--- src/rtl/fb_port_ctrl.sv ---
// fb_port_ctrl: responder end of one frame-buffer port. Converts the capture
// controller's active-low write/read requests into single-beat Avalon-MM
// commands that walk a frame linearly from BASE_ADDR. Frame completion is
// reported with one-cycle full / rd_done pulses, and read data is returned
// registered with rd_data_valid.
module fb_port_ctrl #(
   parameter int ADDR_W      = 25,
   parameter int DATA_W      = 32,
   parameter int BASE_ADDR   = 0,
   parameter int FRAME_WORDS = 307200,
   parameter int MAX_OUTST   = 8
) (
   input  logic              clk,
   input  logic              reset,
   input  logic              wr_en,
   input  logic [DATA_W-1:0] wr_data,
   input  logic              rd_en,
   output logic              avl_ready,
   output logic              full,
   output logic              rd_done,
   output logic [DATA_W-1:0] rd_data,
   output logic              rd_data_valid,
   input  logic              mem_ready,
   output logic [ADDR_W-1:0] mem_addr,
   output logic              mem_write_req,
   output logic              mem_read_req,
   output logic              mem_burstbegin,
   output logic [2:0]        mem_size,
   output logic [DATA_W-1:0] mem_wdata,
   input  logic [DATA_W-1:0] mem_rdata,
   input  logic              mem_rdata_valid
);

   localparam int PTR_W = $clog2(FRAME_WORDS);
   localparam int OUT_W = $clog2(MAX_OUTST + 1);

   localparam logic [PTR_W-1:0]  LAST_PTR = PTR_W'(FRAME_WORDS - 1);
   localparam logic [PTR_W-1:0]  PTR_ONE  = PTR_W'(1);
   localparam logic [OUT_W-1:0]  OUT_MAX  = OUT_W'(MAX_OUTST);
   localparam logic [OUT_W-1:0]  OUT_ONE  = OUT_W'(1);
   localparam logic [ADDR_W-1:0] BASE     = ADDR_W'(BASE_ADDR);

   typedef enum logic [1:0] {
      ST_IDLE  = 2'd0,
      ST_WRITE = 2'd1,
      ST_READ  = 2'd2,
      ST_DRAIN = 2'd3
   } state_t;

   state_t            state_q, state_d;
   logic [PTR_W-1:0]  wr_ptr_q, wr_ptr_d;
   logic [PTR_W-1:0]  rd_ptr_q, rd_ptr_d;
   logic [PTR_W-1:0]  ret_ptr_q, ret_ptr_d;
   logic [OUT_W-1:0]  outst_q, outst_d;
   logic              full_q, full_d;
   logic              rd_done_q, rd_done_d;
   logic              rd_data_valid_q, rd_data_valid_d;
   logic [DATA_W-1:0] rd_data_q, rd_data_d;

   logic              wr_acc;
   logic              rd_acc;
   logic              rd_ret;

   // State register
   always_ff @(posedge clk) begin
      if (!reset) begin
         state_q <= ST_IDLE;
      end else begin
         state_q <= state_d;
      end
   end

   // Next-state: write wins over read in IDLE; READ waits out in-flight data in DRAIN
   always_comb begin
      state_d = state_q;
      case (state_q)
         ST_IDLE: begin
            if (!wr_en) begin
               state_d = ST_WRITE;
            end else if (!rd_en) begin
               state_d = ST_READ;
            end
         end
         ST_WRITE: begin
            if (wr_en) begin
               state_d = ST_IDLE;
            end
         end
         ST_READ: begin
            if (rd_en) begin
               state_d = (outst_d != '0) ? ST_DRAIN : ST_IDLE;
            end
         end
         ST_DRAIN: begin
            if (outst_q == '0) begin
               state_d = ST_IDLE;
            end
         end
         default: state_d = ST_IDLE;
      endcase
   end

   // Command outputs are combinational so the controller can pop its FIFO on avl_ready
   always_comb begin
      mem_write_req  = reset & ~wr_en & ((state_q == ST_IDLE) | (state_q == ST_WRITE));
      mem_read_req   = reset & ~rd_en & wr_en & ((state_q == ST_IDLE) | (state_q == ST_READ))
                       & (outst_q < OUT_MAX);
      mem_burstbegin = mem_write_req | mem_read_req;
      avl_ready      = reset & mem_ready;
      mem_addr       = BASE + (mem_write_req ? ADDR_W'(wr_ptr_q) : ADDR_W'(rd_ptr_q));
      mem_size       = 3'd1;
      mem_wdata      = wr_data;
   end

   // Pointer, outstanding-count and read-return bookkeeping
   always_comb begin
      wr_acc = mem_write_req & mem_ready;
      rd_acc = mem_read_req & mem_ready;
      // data arriving with nothing outstanding is stale (pre-reset) and is dropped
      rd_ret = mem_rdata_valid & (outst_q != '0);

      wr_ptr_d = wr_ptr_q;
      full_d   = 1'b0;
      if (wr_acc) begin
         if (wr_ptr_q == LAST_PTR) begin
            wr_ptr_d = '0;
            full_d   = 1'b1;
         end else begin
            wr_ptr_d = wr_ptr_q + PTR_ONE;
         end
      end

      rd_ptr_d = rd_ptr_q;
      if (rd_acc) begin
         rd_ptr_d = (rd_ptr_q == LAST_PTR) ? '0 : (rd_ptr_q + PTR_ONE);
      end

      ret_ptr_d       = ret_ptr_q;
      rd_done_d       = 1'b0;
      rd_data_valid_d = 1'b0;
      rd_data_d       = rd_data_q;
      if (rd_ret) begin
         rd_data_valid_d = 1'b1;
         rd_data_d       = mem_rdata;
         if (ret_ptr_q == LAST_PTR) begin
            ret_ptr_d = '0;
            rd_done_d = 1'b1;
         end else begin
            ret_ptr_d = ret_ptr_q + PTR_ONE;
         end
      end

      case ({rd_acc, rd_ret})
         2'b10:   outst_d = outst_q + OUT_ONE;
         2'b01:   outst_d = outst_q - OUT_ONE;
         default: outst_d = outst_q;
      endcase
   end

   // Datapath and status registers
   always_ff @(posedge clk) begin
      if (!reset) begin
         wr_ptr_q        <= '0;
         rd_ptr_q        <= '0;
         ret_ptr_q       <= '0;
         outst_q         <= '0;
         full_q          <= 1'b0;
         rd_done_q       <= 1'b0;
         rd_data_valid_q <= 1'b0;
         rd_data_q       <= '0;
      end else begin
         wr_ptr_q        <= wr_ptr_d;
         rd_ptr_q        <= rd_ptr_d;
         ret_ptr_q       <= ret_ptr_d;
         outst_q         <= outst_d;
         full_q          <= full_d;
         rd_done_q       <= rd_done_d;
         rd_data_valid_q <= rd_data_valid_d;
         rd_data_q       <= rd_data_d;
      end
   end

   assign full          = full_q;
   assign rd_done       = rd_done_q;
   assign rd_data_valid = rd_data_valid_q;
   assign rd_data       = rd_data_q;

endmodule

--- config.mk ---
export PLATFORM = asap7
export DESIGN_NAME = fb_port_ctrl
export DESIGN_NICKNAME = d
export VERILOG_FILES = /design/src/rtl/fb_port_ctrl.sv
export SDC_FILE = /design/constraint.sdc
export NUM_CORES = 1
export LEC_CHECK = 0
export BUFFER_PORTS_ARGS = -buffer_cell BUFx4_ASAP7_75t_R
export CORE_ASPECT_RATIO = 1.2
export CORE_MARGIN = 2
export CORE_UTILIZATION = 55
export CORNER = TC
export CTS_BUF_LIST = BUFx2_ASAP7_75t_R BUFx4_ASAP7_75t_R BUFx8_ASAP7_75t_R
export DETAILED_ROUTE_END_ITERATION = 12
export PLACE_DENSITY = 0.85
export SLEW_MARGIN = 20
export SYNTH_ARGS = -nofsm -noshare
export SYNTH_HDL_FRONTEND = slang
export SYNTH_SLANG_ARGS = --single-unit
--- constraint.sdc ---
# times in ps, capacitances in fF
create_clock -name clk -period 750 [get_ports clk]
set_input_delay 112.5 -clock clk [delete_from_list [all_inputs] [get_ports clk]]
set_output_delay 112.5 -clock clk [all_outputs]
set_load 3 [all_outputs]
# [Word level (Yosys, flattened, before mapping)]
# Cells that the tools add are included.
[totals] regBits=98 inputBits=70 wordCells=64
[op_classes] addsub=5 order_cmp=1 eq_ne=12 mux=15 n_bitwise=15 n_reduce_logical=7
[op_table] cell="19-bit two-way mux" count=4
[op_table] cell="19-bit by 1-bit adder with 19-bit output, second input constant" count=3
[op_table] cell="19-bit == test, second input constant" count=3
[op_table] cell="2-bit two-way mux" count=6
[op_table] cell="1-bit bitwise AND" count=10
[op_table] cell="2-bit one-hot mux with 4 select lines" count=1
[op_table] cell="4-bit one-hot mux with 2 select lines" count=1
[op_table] cell="4-bit nonzero test" count=2
[op_table] cell="2-bit == test, second input constant" count=3
[op_table] cell="2-bit != test, second input constant" count=3
[op_table] cell="4-bit by 1-bit adder with 4-bit output, second input constant" count=1
[op_table] cell="2-bit by 1-bit == test with 1-bit output, second input constant" count=2
[op_table] cell="4-bit zero test" count=1
[op_table] cell="4-bit < comparator, second input constant" count=1
[op_table] cell="2-bit AND reduction" count=2
[op_table] cell="4-bit AND reduction" count=1
[op_table] cell="4-bit by 1-bit subtractor with 4-bit output, second input constant" count=1
[op_table] cell="1-bit two-way mux" count=3
[op_table] cell="3-bit != test, second input constant" count=1
[op_table] cell="1-bit bitwise OR" count=3
[op_table] cell="2-bit zero test" count=1
[op_table] cell="1-bit inverter" count=2

# [Logic depth before layout (Yosys ltp)]
# Gate-level depths: netlist of the first run.
[logic_depth] word_depth=12 depth_mapped=12 ltp_nobuf=11

# [Worst setup path after synthesis of the first run]
# Ideal clock, no wire load.
[synth_timing] path_kind="input port to output port" start="in reset" end="out mem_addr[12]" arrival_ps=317.1 required_ps=637.5 path_slack_ps=320.4 stages=8 path_buffers=3 path_cell_list="BUFx6f -> INVx1 -> OR3x1 -> BUFx2 -> INVx1 -> BUFx2 -> NAND2x1 -> OA21x2"
[synth_between] elab_chain_len=3
[synth_lines] item="start: declaration" line="14" text="input logic reset,"
[synth_lines] item="1-bit bitwise AND (2 in series)" line="105" text="mem_write_req = reset & ~wr_en & ((state_q == ST_IDLE) | (state_q == ST_WRITE));"
[synth_lines] item="via mem_write_req" line="25" text="output logic mem_write_req,"
[synth_lines] item="19-bit two-way mux" line="110" text="mem_addr = BASE + (mem_write_req ? ADDR_W'(wr_ptr_q) : ADDR_W'(rd_ptr_q));"
[synth_lines] item="end: declaration" line="24" text="output logic [ADDR_W-1:0] mem_addr,"
# The timed path passes the listed nets, and every way through them passes these cells.

# [Worst setup path in the final report of the first run]
[layout_timing] start="reg state_q[1]" end="out mem_addr[15]"
[layout_between] elab_chain_len=4 word_cells_on_any_way=5
[layout_lines] item="start: declaration" line="50" text="state_t state_q, state_d;"
[layout_lines] item="start signal: assignment" line="69" text="state_q <= state_d;"
[layout_lines] item="2-bit by 1-bit == test with 1-bit output / 2-bit zero test (equally long branches)" line="105"
[layout_lines] item="1-bit bitwise OR (*)" line="105"
[layout_lines] item="1-bit bitwise AND (*)" line="105"
[layout_lines] item="19-bit two-way mux (*)" line="110"
# Mark *: on every way between the ends. The rest lies on a longest branch, timed or not.

==> impl_metrics.env, run 1 <==
export IMPL_n_antenna_cell=0
export IMPL_synthCells=559
export IMPL_worstPathRequired_ps=638
export IMPL_synth_area_um2=70.1
export IMPL_grt_pass1_vias=4488
export IMPL_wl_m2_um=567
export IMPL_max_stage_delay_ps=89
export IMPL_cp_arrival_ps=422
export IMPL_via_per_inst=7.06
export IMPL_remaining_drc_errors=0
export IMPL_num_nets_final=676
export IMPL_worst_slew_margin_rel=0.272
export IMPL_ant_nets=0
export IMPL_grt_max_degree=90
export IMPL_core_um2=124
export IMPL_cpMostUsedCell="INVx1"
export IMPL_hold_buffers=0
export IMPL_yosys_warnings=1
export IMPL_vias=4940
export IMPL_rows=45
export IMPL_endpoint="mem_addr[15]"
export IMPL_firstDrtPassIters=4
export IMPL_initial_core_util=0.566
export IMPL_power_uw=488
export IMPL_rr_worst_depth=11
export IMPL_power_leakage_nw=74.7
export IMPL_cts_buffers=9
export IMPL_period_minus_slack_ps=534
export IMPL_clockBufferDepth=2
export IMPL_drive_above_1_share=0.369
export IMPL_hold_viol=0
export IMPL_cts_setup_buffers=0
export IMPL_m4WireLength_um=137
export IMPL_cts_tree="done"
export IMPL_htreeDepth=3
export IMPL_die_h_um=16.4
export IMPL_dp_cells=680
export IMPL_crit_slowest_cell="INVx1"
export IMPL_drt_iter0_drc=165
export IMPL_regArea_um2=28.6
export IMPL_dr_max_layer_used="M6"
export IMPL_reg2reg_slack_ps=328
export IMPL_finClkSkew_ps=4.58
export IMPL_overflow=0
export IMPL_p_per_area_nw_per_um2=6120
export IMPL_wirelength_um=1380
export IMPL_start_kind="flip-flop"
export IMPL_finalSetupViolCount=0
export IMPL_ys_types=33
export IMPL_clk_pin_slew_ps=29
export IMPL_utilization=0.643
export IMPL_cp_end_kind="primary output"
export IMPL_period_share=0.713
export IMPL_yosysSeqAreaShare=0.407
export IMPL_grtUsageTotal=0.0708
export IMPL_setup_tns_ps=0
export IMPL_clock_fmax_mhz=1870
export IMPL_rsz0062_at_grt="false"
export IMPL_num_io_pins=169
export IMPL_syn_to_final_growth_pct=13.7
export IMPL_wl_per_cell_um=1.98
export IMPL_layout_cells_non_filler=700
export IMPL_place_port_buffers=95
export IMPL_worstSetupPathType="reg -> out"
export IMPL_synth_seq_cells=98
export IMPL_die_w_um=14.3
export IMPL_nFillCells=621
export IMPL_ctsResizeCount=0
export IMPL_reg2reg_to="state_q[0]"
export IMPL_syn_area_per_cell_um2=0.125
export IMPL_ys_async_sr_fraction=0
export IMPL_cts_sinks=98
export IMPL_wl_m3_um=606
export IMPL_place_congestion=0.566
export IMPL_multi_input_area_um2=33.4
export IMPL_hp_class="reg -> reg"
export IMPL_startpoint="state_q[1]"
export IMPL_drv_slew=0
export IMPL_ys_flop_type="DFFHQNx1"
export IMPL_clk_latency_ps=65
export IMPL_dp_hpwl_um=1020
export IMPL_die_area_um2=234
export IMPL_peakVddDrop_mv=3.44
export IMPL_crit_fanout=24
export IMPL_cap_violations=0
export IMPL_status="complete, no violations"
export IMPL_cts_root_buffer="BUFx4"
export IMPL_worstMarginPinSlew_ps=233
export IMPL_grt_pass1_wl_um=2230
export IMPL_path_cells="INVx1, OR3x1, BUFx3, INVx1, AND2x2, AOI21x1, BUFx4"
export IMPL_r2r_start="outst_q[3]"
[Yosys cell counts (2+ instances only)]
cell	n	area [um^2]
OR3x1	51	4.46
BUFx3	4	0.350
AND3x1	46	4.02
NOR2x1	3	0.262
OAI21x1	11	1.28
INVx1	58	2.54
AND2x2	29	2.54
DFFHQNx1	98	28.6
OR2x2	14	1.22
BUFx6f	2	0.292
OR4x1	24	2.45
AND2x4	2	0.292
OR5x1	14	1.63
XOR2x2	13	2.08
XNOR2x2	2	0.321
AO21x1	2	0.175
OA211x2	36	4.20
BUFx2	67	4.88
AND4x1	4	0.408
OA21x2	10	1.02
NAND2x1	43	3.76
AOI21x1	15	1.75
[cell type report]
type / instances / area share
multi-input cells: 328 / 0.419
flip-flops and latches: 98 / 0.358
repair buffers: 101 / 0.131
well taps: 90 / 0.0329
inverters: 58 / 0.0318
clock buffers: 10 / 0.0137
clock inverters: 6 / 0.00859
tie cells: 9 / 0.00494
[worst min path at each step]
stage                       startpoint  slack, ps           end  cells past startpoint
after global placement    ret_ptr_q[3]         64  ret_ptr_q[3]                      2
after detailed placement  ret_ptr_q[3]         65  ret_ptr_q[3]                      2
after CTS                 ret_ptr_q[3]         65  ret_ptr_q[3]                      2
after floorplan           ret_ptr_q[3]         63  ret_ptr_q[3]                      2
final                     ret_ptr_q[3]         65  ret_ptr_q[3]                      2
after global routing      ret_ptr_q[3]         67  ret_ptr_q[3]                      2
[routing by layer]
layer | vias to the layer above | global-route usage
M1 | 1943 | -
M2 | 2589 | 0.174
M3 | 288 | 0.122
M4 | 100 | 0.0224
M5 | 20 | 0.0264
M6 | 0 | 0.00338
M7 | - | 0
[power by group]
part,internal [mW],total [mW],switching [mW]
clock,0.0297,0.0819,0.0522
sequential,0.201,0.211,0.0103
combinational,0.0971,0.195,0.0979
total,0.327,0.488,0.160
[sequential cells by signal, indices dropped and copies added (netlist names)]
signal	cells
state_q	2
wr_ptr_q	19
rd_done	1
rd_data_valid	1
rd_ptr_q	19
outst_q	4
rd_data	32
ret_ptr_q	19
full	1
[worst max-delay path, delay by kind of cell (launching register included)]
kind,cells,cell delay (ps)
buf+inv,4,186
flops,1,70
simple gates,2,77
compound gates,1,10
[kinds of logic after synthesis]
| family | synth area share |
|---|---|
| adder cells (fa/ha/maj) | 0.00291 |
| AO/OA/AOI/OAI | 0.128 |
| other | 0.00125 |
| AND/OR/NAND/NOR | 0.309 |
| XOR/XNOR | 0.0368 |
| buffers and inverters | 0.115 |
| flip-flops | 0.407 |
[per-stage QoR]
step / area [um^2] / setup slack, ps / hold WS (ps)
finish: 79.8 / 216 / 64.5
global route: 79.8 / 196 / 66.8
CTS: 79.2 / 219 / 64.7
detailed placement: 77.4 / 211 / 65.0
global placement: 77.4 / 221 / 64.0
floorplan: 70.4 / 320 / 62.7
[placed cells by master, fill, tap and decap left out, drive strengths merged, types with 2 or more instances in the layout]
cell and count:
DFFHQN 98, AO21 2, OR2 14, TIELO 8, OA211 36, INV 63, AND2 31, OR4 24
BUF 111, NAND2 44, OR5 14, OR3 51, AOI21 15, OA21 10, NOR2 3, XOR2 13
AND4 4, OAI21 11, XNOR2 3, AND3 46
(Power assumes the default switching activity.)
==> inputs of run 2 (changes only) <==
--- a/config.mk
+++ b/config.mk
@@ -8,11 +8,11 @@
 export BUFFER_PORTS_ARGS = -buffer_cell BUFx4_ASAP7_75t_R
 export CORE_ASPECT_RATIO = 1.2
 export CORE_MARGIN = 2
-export CORE_UTILIZATION = 55
+export CORE_UTILIZATION = 49
 export CORNER = TC
 export CTS_BUF_LIST = BUFx2_ASAP7_75t_R BUFx4_ASAP7_75t_R BUFx8_ASAP7_75t_R
 export DETAILED_ROUTE_END_ITERATION = 12
-export PLACE_DENSITY = 0.85
+export PLACE_DENSITY = 0.8
 export SLEW_MARGIN = 20
 export SYNTH_ARGS = -nofsm -noshare
 export SYNTH_HDL_FRONTEND = slang
==> constraint.sdc (replaced) <==
# times in ps, capacitances in fF
create_clock -name clk -period 470 [get_ports clk]
set_input_delay 70.5 -clock clk [delete_from_list [all_inputs] [get_ports clk]]
set_output_delay 70.5 -clock clk [all_outputs]
set_load 3 [all_outputs]
==> impl_metrics.env, run 2 (synthesis results as in run 1) <==
export IMPL_die_h_um=17.1
export IMPL_remaining_drc_errors=0
export IMPL_worst_slew_margin_rel=0.358
export IMPL_grt_max_degree=45
export IMPL_cp_arrival_ps=328
export IMPL_finClkSkew_ps=5.09
export IMPL_worstMarginPinSlew_ps=205
export IMPL_place_port_buffers=95
export IMPL_setup_tns_ps=0
export IMPL_power_uw=778
export IMPL_drv_slew=0
export IMPL_vias=4931
export IMPL_cp_end_kind="primary output"
export IMPL_clk_latency_ps=66
export IMPL_status="complete, no violations"
export IMPL_via_per_inst=6.98
export IMPL_syn_to_final_growth_pct=14.0
export IMPL_htreeDepth=3
export IMPL_multi_input_area_um2=33.4
export IMPL_largest_reg_flops=32
export IMPL_overflow=0
export IMPL_holdWs_ps=38.6
export IMPL_n_antenna_cell=0
export IMPL_nFillCells=691
export IMPL_worstSetupPathType="reg -> out"
export IMPL_drive_above_1_share=0.371
export IMPL_num_nets_final=678
export IMPL_final_cell_mix="BUFx4 (104), DFFHQNx1 (98), INVx1 (58), OR3x1 (51), AND3x1 (46)"
export IMPL_place_congestion=0.566
export IMPL_die_w_um=14.9
export IMPL_clk_pin_slew_ps=30
export IMPL_initial_core_util=0.509
export IMPL_power_leakage_nw=74.8
export IMPL_cap_violations=0
export IMPL_crit_fanout=23
export IMPL_cts_buffers=9
export IMPL_hp_start="rd_en"
export IMPL_wl_per_cell_um=1.98
export IMPL_path_cells="INVx1, OR3x1, INVx1, BUFx3, AND2x2, AOI21x1, BUFx4"
export IMPL_cts_tree="done"
export IMPL_dp_hpwl_um=1060
export IMPL_start_kind="flip-flop"
export IMPL_crit_slowest_cell="DFFHQNx1"
export IMPL_firstDrtPassIters=3
export IMPL_hold_buffers=0
export IMPL_finalSetupViolCount=0
export IMPL_hp_class="in -> reg"
export IMPL_cts_root_buffer="BUFx4"
export IMPL_wirelength_um=1400
export IMPL_ant_nets=0
export IMPL_peakVddDrop_mv=5.74
export IMPL_clockBufferDepth=2
export IMPL_rsz0062_at_grt="false"
export IMPL_cpMostUsedCell="INVx1"
export IMPL_max_stage_delay_ps=69
export IMPL_grt_pass1_wl_um=2260
export IMPL_final_common_cell="BUFx4"
export IMPL_period_minus_slack_ps=398
export IMPL_p_per_area_nw_per_um2=9730
export IMPL_rows=47
export IMPL_startpoint="state_q[1]"
export IMPL_die_area_um2=255
export IMPL_cts_sinks=98
export IMPL_num_io_pins=169
export IMPL_cts_setup_buffers=0
export IMPL_utilization=0.581
export IMPL_r2r_start="outst_q[3]"
export IMPL_grt_pass1_vias=4546
export IMPL_worstPathRequired_ps=400
export IMPL_hold_viol=0
export IMPL_drt_iter0_drc=119
export IMPL_period_share=0.847
export IMPL_clock_fmax_mhz=2510
export IMPL_regArea_um2=28.6
export IMPL_dp_cells=690
export IMPL_layout_cells_non_filler=706
export IMPL_core_um2=138
export IMPL_grtUsageTotal=0.0653
export IMPL_ctsResizeCount=0
-- run 2: per-layer routing --
layer | vias up | global-route usage | wire (um) | share of wire
M7 | - | 0 | 0 | 0
M2 | 2595 | 0.155 | 584 | 0.42
M1 | 1946 | - | - | -
M3 | 283 | 0.116 | 610 | 0.44
M5 | 12 | 0.0249 | 68 | 0.049
M4 | 95 | 0.0240 | 132 | 0.094
M6 | 0 | 0.00144 | 2 | 0.0014
-- run 2: metrics by stage --
step | area (um^2) | setup slack [ps]
after floorplan | 70.4 | 76.0
after global placement | 78.0 | 92.2
after detailed placement | 78.0 | 87.3
after CTS | 80.0 | 72.3
after global routing | 80.0 | 56.4
final | 80.0 | 71.8
-- run 2: path summary, 6_finish.rpt --
path,depth (start not counted),to,slack (ps)
setup / recovery,7,mem_addr[3],72
hold / removal,3,state_q[1],39
setup reg to reg,10,state_q[0],101
hold reg to reg,2,ret_ptr_q[3],65
-- run 2: cell type report --
type	instances	area share
multi-input combinational	328	0.418
sequential	98	0.357
timing repair buffer	103	0.130
tap	94	0.0343
inverter	58	0.0317
clock buffer	11	0.0159
clock inverter	5	0.00802
tie	9	0.00492
-- run 2: critical path: cells and delay by family (launching register included) --
family / cells / cell delay [ps]
buffers and inverters: 4 / 108
DFF: 1 / 69
and+or+nand+nor: 2 / 68
AOI/OAI and AO/OA: 1 / 10
-- run 2: where the power goes --
group | internal, mW | switching [mW] | total [mW] | leakage (nW)
sequential | 0.320 | 0.0161 | 0.336 | 21.6
clock | 0.0543 | 0.0851 | 0.139 | 2.05
combinational | 0.147 | 0.155 | 0.302 | 51.1
